### config.mk
export PLATFORM = asap7
export DESIGN_NAME = atm_keypad_entry
export DESIGN_NICKNAME = d
export VERILOG_FILES = /design/src/rtl/atm_keypad_entry.sv
export SDC_FILE = /design/constraint.sdc
export NUM_CORES = 1
export LEC_CHECK = 0
export BUFFER_PORTS_ARGS = -buffer_cell BUFx4_ASAP7_75t_R
export CAP_MARGIN = 20
export CORE_MARGIN = 1.5
export CORE_UTILIZATION = 23
export CORNER = TC
export CTS_CLUSTER_DIAMETER = 25
export CTS_CLUSTER_SIZE = 40
export DETAILED_ROUTE_END_ITERATION = 7
export GPL_ROUTABILITY_DRIVEN = 0
export PLACE_DENSITY = 0.51
export SYNTH_ARGS = -nofsm -noshare
export SYNTH_HDL_FRONTEND = slang
export SYNTH_SLANG_ARGS = --single-unit
export TNS_END_PERCENT = 20
### constraint.sdc
# times in ps, capacitances in fF
create_clock -name clk -period 1390 [get_ports clk]
set_input_delay 139 -clock clk [delete_from_list [all_inputs] [get_ports clk]]
set_output_delay 139 -clock clk [all_outputs]
set_load 2 [all_outputs]
### src/rtl/atm_keypad_entry.sv
// rtl/atm_keypad_entry.sv - keypad credential entry, submit strobe and auth lockout tracking
module atm_keypad_entry #(
    parameter int ACC_DIGITS     = 4,
    parameter int PIN_DIGITS     = 4,
    parameter int TIMEOUT_CYCLES = 1000,
    parameter int MAX_ATTEMPTS   = 3
) (
    input  logic        clk,
    input  logic        reset,
    input  logic        key_valid,
    input  logic [3:0]  key_code,
    input  logic        auth_ok,
    input  logic        auth_fail,
    input  logic        session_end,
    output logic [11:0] accountNum,
    output logic [13:0] pin,
    output logic        cred_valid,
    output logic        entry_error,
    output logic        timeout,
    output logic        card_locked,
    output logic [2:0]  digit_count,
    output logic        in_pin_field
);

    localparam logic [2:0] IDLE        = 3'd0;
    localparam logic [2:0] ACC_ENTRY   = 3'd1;
    localparam logic [2:0] PIN_ENTRY   = 3'd2;
    localparam logic [2:0] SUBMIT      = 3'd3;
    localparam logic [2:0] WAIT_RESULT = 3'd4;
    localparam logic [2:0] SESSION     = 3'd5;
    localparam logic [2:0] LOCKED      = 3'd6;

    localparam logic [3:0] KEY_BS     = 4'hA;
    localparam logic [3:0] KEY_ENTER  = 4'hB;
    localparam logic [3:0] KEY_CANCEL = 4'hC;

    localparam int TW = (TIMEOUT_CYCLES > 2) ? $clog2(TIMEOUT_CYCLES) : 1;
    localparam int AW = $clog2(MAX_ATTEMPTS + 1);
    localparam logic [TW-1:0] TIMER_LAST = TW'(TIMEOUT_CYCLES - 1);

    logic [2:0]    state, state_n;
    logic [13:0]   acc, acc_n, pacc, pacc_n;
    logic [TW-1:0] timer, timer_n;
    logic [AW-1:0] attempts, attempts_n;
    logic [2:0]    cnt_n;
    logic [11:0]   acct_n;
    logic [13:0]   pin_n;
    logic          cred_n, err_n, tmo_n;

    logic          pin_field, is_digit;
    logic [2:0]    limit;
    logic [13:0]   field, field_dig, field_bs;

    always_comb begin
        state_n    = state;
        acc_n      = acc;
        pacc_n     = pacc;
        cnt_n      = digit_count;
        timer_n    = timer;
        attempts_n = attempts;
        acct_n     = accountNum;
        pin_n      = pin;
        cred_n     = 1'b0;
        err_n      = 1'b0;
        tmo_n      = 1'b0;

        pin_field  = (state == PIN_ENTRY);
        is_digit   = (key_code <= 4'd9);
        limit      = pin_field ? 3'(PIN_DIGITS) : 3'(ACC_DIGITS);
        field      = pin_field ? pacc : acc;
        field_dig  = field * 14'd10 + {10'd0, key_code};
        field_bs   = field / 14'd10;

        case (state)
            IDLE: begin
                if (key_valid && is_digit) begin
                    acc_n   = {10'd0, key_code};
                    cnt_n   = 3'd1;
                    timer_n = '0;
                    state_n = ACC_ENTRY;
                end
            end
            ACC_ENTRY, PIN_ENTRY: begin
                timer_n = timer + TW'(1);
                // A key on the expiry cycle counts as activity and suppresses the timeout.
                if (key_valid) begin
                    timer_n = '0;
                    if (is_digit) begin
                        if (digit_count < limit) begin
                            if (pin_field) pacc_n = field_dig;
                            else           acc_n  = field_dig;
                            cnt_n = digit_count + 3'd1;
                        end
                    end else if (key_code == KEY_BS) begin
                        if (digit_count != 3'd0) begin
                            if (pin_field) pacc_n = field_bs;
                            else           acc_n  = field_bs;
                            cnt_n = digit_count - 3'd1;
                        end
                    end else if (key_code == KEY_ENTER) begin
                        if (digit_count != limit) begin
                            err_n = 1'b1;
                        end else if (!pin_field) begin
                            if (acc > 14'd4095) begin
                                err_n = 1'b1;
                                acc_n = '0;
                                cnt_n = 3'd0;
                            end else begin
                                pacc_n  = '0;
                                cnt_n   = 3'd0;
                                state_n = PIN_ENTRY;
                            end
                        end else begin
                            state_n = SUBMIT;
                        end
                    end else if (key_code == KEY_CANCEL) begin
                        acc_n   = '0;
                        pacc_n  = '0;
                        cnt_n   = 3'd0;
                        state_n = IDLE;
                    end
                end else if (timer == TIMER_LAST) begin
                    tmo_n   = 1'b1;
                    acc_n   = '0;
                    pacc_n  = '0;
                    cnt_n   = 3'd0;
                    timer_n = '0;
                    state_n = IDLE;
                end
            end
            SUBMIT: begin
                acct_n  = acc[11:0];
                pin_n   = pacc;
                cred_n  = 1'b1;
                state_n = WAIT_RESULT;
            end
            WAIT_RESULT: begin
                if (auth_ok) begin
                    attempts_n = '0;
                    state_n    = SESSION;
                end else if (auth_fail) begin
                    attempts_n = attempts + AW'(1);
                    cnt_n      = 3'd0;
                    if (attempts_n == AW'(MAX_ATTEMPTS)) begin
                        state_n = LOCKED;
                    end else begin
                        pacc_n  = '0;
                        timer_n = '0;
                        state_n = PIN_ENTRY;
                    end
                end
            end
            SESSION: begin
                if (session_end) begin
                    acct_n  = '0;
                    pin_n   = '0;
                    acc_n   = '0;
                    pacc_n  = '0;
                    cnt_n   = 3'd0;
                    state_n = IDLE;
                end
            end
            default: ;
        endcase
    end

    always_ff @(posedge clk) begin
        if (reset) begin
            state        <= IDLE;
            acc          <= '0;
            pacc         <= '0;
            timer        <= '0;
            attempts     <= '0;
            accountNum   <= '0;
            pin          <= '0;
            cred_valid   <= 1'b0;
            entry_error  <= 1'b0;
            timeout      <= 1'b0;
            card_locked  <= 1'b0;
            digit_count  <= 3'd0;
            in_pin_field <= 1'b0;
        end else begin
            state        <= state_n;
            acc          <= acc_n;
            pacc         <= pacc_n;
            timer        <= timer_n;
            attempts     <= attempts_n;
            accountNum   <= acct_n;
            pin          <= pin_n;
            cred_valid   <= cred_n;
            entry_error  <= err_n;
            timeout      <= tmo_n;
            card_locked  <= (state_n == LOCKED);
            digit_count  <= cnt_n;
            in_pin_field <= (state_n == PIN_ENTRY);
        end
    end

endmodule

Word-level counts from Yosys, hierarchy flattened
Index checks and enable logic that the tools add are counted.
{"block": "word_totals", "out_inout_bits": 34, "input_bits": 10, "reg_bits": 77, "wordCells": 154}
{"block": "op_classes", "n_addsub": 5, "reduce_logical": 18, "eq_ne": 31, "div_mod_pow": 1, "mux": 79, "magnitude_cmp": 3, "multipliers": 1, "bitwise_logic": 3}
{"cell": "14-bit two-way mux", "n": 30}
{"cell": "3-bit two-way mux", "n": 28}
{"cell": "14-bit one-hot mux with 3 select lines", "n": 2}
{"cell": "10-bit two-way mux", "n": 6}
{"cell": "6-bit inequality test, second input constant", "n": 5}
{"cell": "10-bit one-hot mux with 3 select lines", "n": 1}
{"cell": "14-bit one-hot mux with 2 select lines", "n": 1}
{"cell": "4-bit inequality test, second input constant", "n": 6}
{"cell": "12-bit one-hot mux with 2 select lines", "n": 1}
{"cell": "3-bit one-hot mux with 5 select lines", "n": 1}
{"cell": "14-bit by 4-bit adder with 14-bit output", "n": 1}
{"cell": "14-bit by 4-bit divider with 14-bit output, second input constant", "n": 1}
{"cell": "14-bit by 12-bit greater-than comparator with 1-bit output, second input constant", "n": 1}
{"cell": "14-bit by 3-bit multiplier with 13-bit output, second input constant", "n": 1}
{"cell": "14-bit AND reduction", "n": 1}
{"cell": "4-bit == test, second input constant", "n": 3}
{"cell": "12-bit two-way mux", "n": 1}
{"cell": "3-bit one-hot mux with 4 select lines", "n": 1}
{"cell": "12-bit AND reduction", "n": 1}
{"cell": "3-bit nonzero test", "n": 4}
{"cell": "11-bit AND reduction", "n": 1}
{"cell": "10-bit by 1-bit adder with 10-bit output, second input constant", "n": 1}
{"cell": "10-bit == test, second input constant", "n": 1}
{"cell": "2-bit inequality test, second input constant", "n": 5}
{"cell": "23 further kinds", "n": 37}

Depth between registers and ports, before layout
Gate-level depths: netlist of run 1.
{"block": "logic_depth", "word_depth": 10, "ltp_mapped": 25}

Worst setup path before layout of run 1
OpenSTA, ideal clock, no wires.
{"block": "synth_path", "path_type": "reg2reg", "startpoint": "register state[1]", "endpoint": "register acc[13]", "period_less_slack_ps": 702.5, "setup_time_ps": 21.6, "path_slack_ps": 687.5, "t_arrival_ps": 680.9, "stages_incl_launch_ff": 24, "required_time_ps": 1368.4, "cell_sequence": "DFFHQNx1 INVx1 BUFx2 NAND2x1 AND2x2 AO21x1 BUFx2 INVx1 BUFx2 BUFx2 XNOR2x2 FAx1 AO22x1 AO32x1 AOI21x1 FAx1 INVx1 FAx1 INVx1 FAx1 AND2x2 XNOR2x2 OR4x1 AOI21x1"}
{"block": "synth_between", "elab_chain_len": 9}
{"item": "start: declaration", "line_no": "41", "rtl": "logic [2:0] state, state_n;"}
{"item": "start signal: assignment", "line_no": "183", "rtl": "state <= state_n;"}
{"item": "3-bit by 2-bit == test with 1-bit output", "line_no": "67, 74"}
{"item": "14-bit two-way mux", "line_no": "70", "rtl": "field = pin_field ? pacc : acc;"}
{"item": "14-bit by 4-bit divider with 14-bit output or 14-bit by 3-bit multiplier with 13-bit output (tied branches)", "line_no": "72, 71"}
{"item": "14-bit two-way mux or 14-bit by 4-bit adder with 14-bit output (tied branches)", "line_no": "96, 71"}
{"item": "14-bit two-way mux, on equally long branches", "line_no": "95, 90"}
{"item": "14-bit two-way mux, on equally long branches", "line_no": "94, 89"}
{"item": "14-bit two-way mux", "line_no": "88", "rtl": "if (is_digit) begin"}
{"item": "14-bit two-way mux", "line_no": "86", "rtl": "if (key_valid) begin"}
{"item": "14-bit one-hot mux with 3 select lines", "line_no": "74", "rtl": "case (state)"}
{"item": "end signal: assignment", "line_no": "184", "rtl": "acc <= acc_n;"}
{"item": "end: declaration", "line_no": "42", "rtl": "logic [13:0] acc, acc_n, pacc, pacc_n;"}
Parallel ways exist; a longest one is shown, timed or not. The select of a mux whose other input is x is not followed.
A chain may end at the register's enable or synchronous reset.

Worst setup path after layout of run 1
Ends and elaborated chain as after synthesis.

==> metrics.md, run 1 <==
| Metric | Value |
|---|---|
| Post-route setup TNS | 0 ps |
| Endpoints failing setup | 0 |
| Placed inst area | between 100 and 150 sq um |
| Share of cells above drive strength 1 | 0.306 |
| Predominant post-synthesis flop cell | DFFHQNx1 |
| Leakage | 104 nW |
| DRC viols | 0 |
| Via count | 7676 |
| Clk sinks | 77 |
| Commonest non-fill, non-tap cell in the layout | INVx1 |
| Yosys cell types | roughly 40 |
| Hold Crit Class | reg -> reg |
| Cell area after layout | 104 sq um |
| Post-Synthesis Cells | 804 |
| ANT nets after route | 0 |
| CTS tree | built |
| Max Cap Viol | 0 |
| Reg clk slew, reported paths | approximately 29 ps |
| Layout area overhead | 7.94% |
| Net Count, Synth | 821 |
| CTS H-tree depth | 3 |
| WL M3 | 1230 um |
| Register share of total power | 0.431 |
| I/O pins | 44 |
| Post-DP HPWL | 1930 um |
| Worst-Margin Slew | 197 ps |
| Relative slew slack | 0.383 |
| Vias per cell | 7.99 |
| Outcome | finished, final reports clean |
| IO Port Bufs | 43 |
| Cell Int Power | 0.000108 W |
| Filler cell count in the final layout | 1831 |
| Clock share of power | 0.349 |
| Die X | about 23 um |
| Unrepaired setup endpoints after global routing | false |
| Maximum clock path buffer count | 2 |
| Final worst clock skew | 5.03 ps |
| CTS buffer count | 9 |
| Vias in the first global route | 6791 |
| Post-CTS setup repair buffer count | 0 |
| Largest net degree at the start of global routing | 39 |
| Wire length per cell | approximately 2.6 um |
| Crit end category | flip-flop |
| Syn_area_per_cell | 0.120 sq um |
| Post-synthesis sequential area ratio | 0.233 |
| 1st-pass router iterations | 4 |
| Final WL | 2530 um |
| Height of the die | between 20 and 25 um |
| Max Freq | about 1100 MHz |
| Final hold vios | 0 |
| Crit Path Class | reg -> reg |
| GRT Overall Usage | 0.0534 |
| Mapped Area | 96.2 sq um |
| N_diodes | 0 |
| Fin crit share | 0.639 |
| First-pass GRT wire length | 3820 um |
| Worst path required time | 1442 ps |
| Tmin final | 888 ps |
| Initial core utilization | 0.233 |
| Tot Pwr | 0.000159 W |
| Die area | 550 sq um |
| CTS Root Cell | BUFx4 |
| Post-CTS sizing | 0 |
| Sw power | 0.0000505 W |
| CTS hold repair buffers | 0 |
| 1st-iter DRT viols | 179 |
| Power Density | roughly 1500 nW/um^2 |
| Ys Warns | 1 |
| Worst-path maximum fanout | 38 |
| Peak supply drop | between 600 and 700 uV |
| Most frequent cells in the layout | INVx1, DFFHQNx1, NAND2x1, AO21x1, AND2x2 |
| Nets | 823 |
| Grt ovf | 0 |
| M4 wire len | roughly 200 um |
| Arrival time at the worst endpoint | 940 ps |
| Core box area | 413 sq um |
| WL M2 | 1050 um |
| Final core utilization | 0.251 |
| Critical path launch point type | flip-flop |
| #FFs+latches synth | a little under 80 |
| Share of flip-flops with an asynchronous set or reset | 0 |
| Final slew viol count | 0 |
| Switching Share | 0.318 |
| # rows | 75 |
| Skew-Pair Late Insertion Delay | between 60 and 70 ps |
| Comb pwr share | 0.219 |
final timing paths:
check / cells past startpoint / slack, ps / startpoint / to
min: 1 / 52 / pin[13] / pin[13]
max reg2reg: 19 / 502 / state[1] / acc[13]
max: 19 / 502 / state[1] / acc[13]
min reg2reg: 1 / 52 / pin[13] / pin[13]
cell usage after synthesis, drive strengths merged, types with 4 or more instances:
master / count / area [sq um]
OR2: 14 / 1.22
INV: 80 / 3.50
AO221: 11 / 1.60
AO22: 9 / 1.18
DFFHQN: 77 / 22.5
OA211: 22 / 2.57
AO31: 4 / 0.933
OR5: 5 / 0.583
NOR2: 21 / 1.84
OR3: 38 / 3.32
OR4: 17 / 1.74
AOI211: 7 / 1.22
XOR2: 4 / 0.642
AOI22: 10 / 1.46
BUF: 54 / 4.18
OA21: 39 / 3.98
AOI21: 24 / 2.80
AND4: 14 / 1.43
AO211: 4 / 0.933
OAI22: 47 / 6.85
OAI21: 11 / 1.28
NAND2: 59 / 5.28
AO32: 15 / 1.75
AO21: 58 / 5.09
AND3: 49 / 4.29
OA22: 5 / 0.729
XNOR2: 28 / 4.51
AND2: 57 / 5.10
FA: 7 / 1.43
per-stage QoR:
step,hold slack (ps),setup slack [ps],std cells
floorplan,51.4,687,804
global placement,52.8,524,945
detailed placement,52.7,513,945
CTS,52.6,509,961
global route,53.4,464,961
finish,51.9,502,961
flip-flops by register name, summed over array words and instances, names as in the netlist:
| register | cells |
|---|---|
| acc | 14 |
| accountNum | 12 |
| attempts | 2 |
| card_locked | 1 |
| cred_valid | 1 |
| digit_count | 3 |
| entry_error | 1 |
| in_pin_field | 1 |
| pacc | 14 |
| pin | 14 |
| state | 3 |
| timeout | 1 |
| timer | 10 |
worst max-delay path: stages (launching register included):
cell	delay (ps)
DFFHQNx1	54
BUFx3	53
INVx1	94
AND2x2	85
AO21x1	57
INVx1	88
XNOR2x2	61
FAx1	35
AO22x1	31
AO32x1	28
AOI21x1	14
FAx1	22
INVx1	18
FAx1	23
INVx1	18
FAx1	56
AND2x2	33
XNOR2x2	27
OR4x1	40
AOI21x1	13
final cells by class:
type / count / area, sq um / share of cell area
Multi-Input combinational cell: 593 / 66.1 / 0.636
Clock buffer: 12 / 1.76 / 0.0170
Inverter: 80 / 3.50 / 0.0337
Sequential cell: 77 / 22.5 / 0.216
Clock inverter: 4 / 1.12 / 0.0108
Timing Repair Buffer: 45 / 4.56 / 0.0439
Tap cell: 150 / 4.37 / 0.0421
cell families (layout without fill, tap and decap cells):
| logic type | count (synthesis) | after routing | synth area share |
|---|---|---|---|
| AO/OA/AOI/OAI | 274 | 274 | 0.353 |
| XOR/XNOR | 32 | 32 | 0.0535 |
| adder cells (fa/ha/maj) | 10 | 10 | 0.0189 |
| buffers and inverters | 134 | 141 | 0.0798 |
| flip-flops | 77 | 77 | 0.233 |
| AND/OR/NAND/NOR | 277 | 277 | 0.261 |
power groups by stage:
stage / clock (W) / sequential [W] / combinational [W]
6_report: 0.0000554 / 0.0000684 / 0.0000348
5_1_grt: 0.0000585 / 0.0000685 / 0.0000362
4_1_cts: 0.0000562 / 0.0000684 / 0.0000346
3_5_place_dp: 0 / 0.0000713 / 0.0000345
3_3_place_gp: 0 / 0.0000714 / 0.0000346
2_1_floorplan: 0 / 0.0000708 / 0.0000312
layer usage:
| metal | track usage | share of wire | vias to the layer above |
|---|---|---|---|
| M1 | - | - | 2894 |
| M2 | 0.128 | 0.42 | 4304 |
| M3 | 0.108 | 0.49 | 433 |
| M4 | 0.0151 | 0.080 | 45 |
| M5 | 0.00667 | 0.014 | 0 |
| M6 | 0 | 0 | 0 |
| M7 | 0 | 0 | - |
Power figures use the tool's default switching activity.
==> inputs of run 2 (changes only) <==
--- a/config.mk
+++ b/config.mk
@@ -5,6 +5,7 @@
 export SDC_FILE = /design/constraint.sdc
 export NUM_CORES = 1
 export LEC_CHECK = 0
+export ABC_AREA = 1
 export BUFFER_PORTS_ARGS = -buffer_cell BUFx4_ASAP7_75t_R
 export CAP_MARGIN = 20
 export CORE_MARGIN = 1.5
@@ -14,7 +15,7 @@
 export CTS_CLUSTER_SIZE = 40
 export DETAILED_ROUTE_END_ITERATION = 7
 export GPL_ROUTABILITY_DRIVEN = 0
-export PLACE_DENSITY = 0.51
+export PLACE_DENSITY = 0.52
 export SYNTH_ARGS = -nofsm -noshare
 export SYNTH_HDL_FRONTEND = slang
 export SYNTH_SLANG_ARGS = --single-unit
==> constraint.sdc (replaced) <==
# times in ps, capacitances in fF
create_clock -name clk -period 775 [get_ports clk]
set_input_delay 77.5 -clock clk [delete_from_list [all_inputs] [get_ports clk]]
set_output_delay 77.5 -clock clk [all_outputs]
set_load 2 [all_outputs]
==> run 2 against run 1 <==
  * The flow now finishes with violations (negative setup slack)
  * Sequential cell count stayed put
  * Fmax is 13% higher
  * Sequential power is 77% higher
  * Sequential share of layout area is 1.1 points higher
  * Setup slack worse by 510 ps
  * Register-to-register slack worse by 510 ps
  * Critical endpoint is now acc[0]
==> metrics.md, run 2 <==
| Metric | Value |
|---|---|
| Final WL | 1930 um (-24%) |
| Filler cell count in the final layout | 1704 (-6.9%) |
| Final slew viol count | 0 (unchanged) |
| Wire length per cell | 1.97 um (-25%) |
| Worst-Margin Slew | 151 ps (-46.0 ps) |
| Slowest cell on the critical path | DFFHQNx2 |
| Final worst clock skew | 5.13 ps (+0.0991 ps) |
| Post-DP HPWL | 1530 um (-21%) |
| Outcome | finished with violations |
| Failing checks | negative setup slack |
| Top Family by Delay on Critical Path | compound AO/OA/AOI/OAI gates |
| Commonest cells in the netlist | INVx1, DFFHQNx1, NOR2x1 |
| Nets | 850 (+3.3%) |
| Core box area | 362 sq um (-12%) |
| Height of the die | 22.2 um (-5.3%) |
| Yosys top cell by area | DFFHQNx1 |
| Fin crit share | 1.02 (+0.376) |
| Reg clk slew, reported paths | 25 ps (-3 ps) |
| Crit end category | flip-flop |
| Largest net degree at the start of global routing | 62 (+59%) |
| Worst path required time | 826 ps (-615 ps) |
| Share of cells above drive strength 1 | 0.340 (+0.0343) |
| CTS buffer count | 9 (unchanged) |
| Die area | 493 sq um (-10%) |
| # rows | 70 (-6.7%) |
| First-pass GRT wire length | 2970 um (-22%) |
| Critical path launch point type | flip-flop |
| Top-count cell post-synth | INVx1 |
| Commonest non-fill, non-tap cell in the layout | INVx1 |
| Endpoints failing setup | 4 (+4) |
| 1st-iter DRT viols | 144 (-20%) |
| Power Density | 2470 nW/um^2 (+62%) |
| Net Count, Synth | 759 (-7.6%) |
| Skew-Pair Late Insertion Delay | 65 ps (-2 ps) |
| Initial core utilization | 0.234 (+0.00128) |
| CTS tree | built |
| CTS Root Cell | BUFx4 |
| Cell Int Power | 0.000176 W (+63%) |
| Vias in the first global route | 5810 (-14%) |
| CTS hold repair buffers | 0 (unchanged) |
| Biggest regs | acc (14), pacc (14), pin (14) |
| Placed inst area | 95.8 sq um (-5.1%) |
| Maximum clock path buffer count | 2 (unchanged) |
| Most Frequent Cell on Critical Path | AOI21x1 |
| Worst Path Buf+Inv | 5 (unchanged) |
| IO Port Bufs | 43 (unchanged) |
| #FFs+latches synth | 77 (unchanged) |
| Hold Slack | 39.5 ps (-12.4 ps) |
| Relative slew slack | 0.527 (+0.144) |
| CTS H-tree depth | 3 (unchanged) |
| Cell area after layout | 99.1 sq um (-4.6%) |
| Grt ovf | 0 (unchanged) |
| GRT Overall Usage | 0.0470 (-0.00635) |
| Top-area cell type share of the netlist area | 0.265 (+0.0314) |
| Predominant post-synthesis flop cell | DFFHQNx1 |
| Peak supply drop | 862 uV (+35%) |
| Share of flip-flops with an asynchronous set or reset | 0 (unchanged) |
| Vias per cell | 6.55 (-18%) |
| Max Cap Viol | 0 (unchanged) |
| Die X | 22.2 um (-5.3%) |
| Pre-CTS setup slack | -13.9 ps (-527 ps) |
| Worst-path maximum fanout | 6 (-84%) |
| Most frequent cells in the layout | INVx1, DFFHQNx1, BUFx3 |
| Layout area overhead | 16.8% |
| Arrival time at the worst endpoint | 838 ps (-102 ps) |
| Cells after DPL | 949 (+0.42%) |
| Clk sinks | 77 (unchanged) |
| Mapped Area | 84.8 sq um (-12%) |
| Hold Crit Class | in -> reg |
| Ys Warns | 1 (unchanged) |
| Register share of total power | 0.493 (+0.062) |
| 1st-pass router iterations | 4 (unchanged) |
| Sw power | 0.0000687 W (+36%) |
| Syn_area_per_cell | 0.114 sq um (-4.5%) |
| Post-route setup TNS | -35.4 ps (-35.4 ps) |
| Clock share of power | 0.331 (-0.018) |
| Main area contributors after synthesis | DFFHQNx1, INVx1, NOR2x1 |
| I/O pins | 44 (unchanged) |
| Final WS setup | -11.7 ps (-513 ps) |
| Leakage | 110 nW (+5.8%) |
| Tmin final | 787 ps (-102 ps) |
| Unrepaired setup endpoints after global routing | true |
| DRC viols | 0 (unchanged) |
| Via count | 6410 (-16%) |
| Max Freq | 1270 MHz (+13%) |
| Post-synthesis sequential area ratio | 0.265 (+0.0314) |
| Final Non-Filler Cells | 978 (+1.8%) |
| Comb pwr share | 0.176 (-0.043) |
| ANT nets after route | 0 (unchanged) |
| Post-Synthesis Cells | 742 (-7.7%) |
| Crit Path Class | reg -> reg |
| Yosys cell types | 40 (-2.4%) |
| Crit-path max cell delay | 70 ps (-24 ps) |
| Final hold vios | 0 (unchanged) |
| Switching Share | 0.280 (-0.0377) |
| N_diodes | 0 (unchanged) |
run 2: changes by cell type after synthesis, moves of 13 or more:
cell	before	now
XOR2x2	4	20
XNOR2x2	27	7
BUFx2	49	25
AND3x1	49	29
NOR2x1	21	56
INVx1	80	131
OAI22x1	47	2
AO32x1	15	39
OAI21x1	11	35
OR2x2	14	1
OA21x2	39	26
run 2: logic make-up after synthesis:
group / after synthesis / share of synthesized area
adder cells (fa/ha/maj): 7 / 0.0168
flip-flops: 77 / 0.265
AO/OA/AOI/OAI: 199 / 0.259
buffers and inverters: 173 / 0.110
AND/OR/NAND/NOR: 259 / 0.298
XOR/XNOR: 27 / 0.0511
run 2: through the flow:
| stage | power [W] | utilization |
|---|---|---|
| after floorplan | 0.000162 | - |
| after CTS | 0.000247 | 0.270 |
| after global routing | 0.000253 | 0.273 |
| after global placement | 0.000169 | 0.264 |
| final | 0.000245 | 0.273 |
| after detailed placement | 0.000169 | 0.264 |
run 2: power by group through the flow:
stage	registers [W]	clock network, W	logic (W)
floorplan	0.000126	0	0.0000367
global placement	0.000126	0	0.0000433
detailed placement	0.000126	0	0.0000432
CTS	0.000121	0.0000828	0.0000433
global route	0.000121	0.0000861	0.0000455
finish	0.000121	0.0000810	0.0000431
run 2: per-layer routing:
| metal | up-vias | wire length (um) | GRT usage | part of all wire |
|---|---|---|---|---|
| M1 | 2612 | - | - | - |
| M2 | 3543 | 809 | 0.110 | 0.42 |
| M3 | 216 | 970 | 0.0976 | 0.50 |
| M4 | 39 | 123 | 0.0146 | 0.064 |
| M5 | 0 | 21 | 0.00435 | 0.011 |
| M6 | 0 | 0 | 0 | 0 |
| M7 | - | 0 | 0 | 0 |
run 2: final timing paths:
path	start	end	slack [ps]	cells past startpoint
worst max-delay path	state[1]	acc[0]	-12	34
worst min-delay path	reset	attempts[1]	40	2
worst max register to register	state[1]	acc[0]	-12	34
worst min register to register	timer[7]	timer[7]	66	2
run 2: layout make-up:
class | count | area (sq um) | area share
Tap cell | 140 | 4.08 | 0.0412
Sequential cell | 77 | 22.5 | 0.227
Clock inverter | 3 | 0.219 | 0.00221
Clock buffer | 13 | 1.57 | 0.0159
Timing Repair Buffer | 111 | 10.9 | 0.110
Multi-Input combinational cell | 492 | 53.3 | 0.538
Inverter | 142 | 6.53 | 0.0659
run 2: worst reg2reg max path, delay by kind of cell (launching register included):
kind / cells / stage delay [ps]
DFF: 1 / 70
AOI/OAI and AO/OA: 15 / 302
and+or+nand+nor: 13 / 264
buffers and inverters: 5 / 101
xor gates and xnor gates: 1 / 36
run 2: repair_timing:
item                                    4_1_cts  5_1_grt
setup buffers                                 3       10
pin swaps                                     9       20
endpoints found under the setup margin        5        6
resized for setup                             3        4
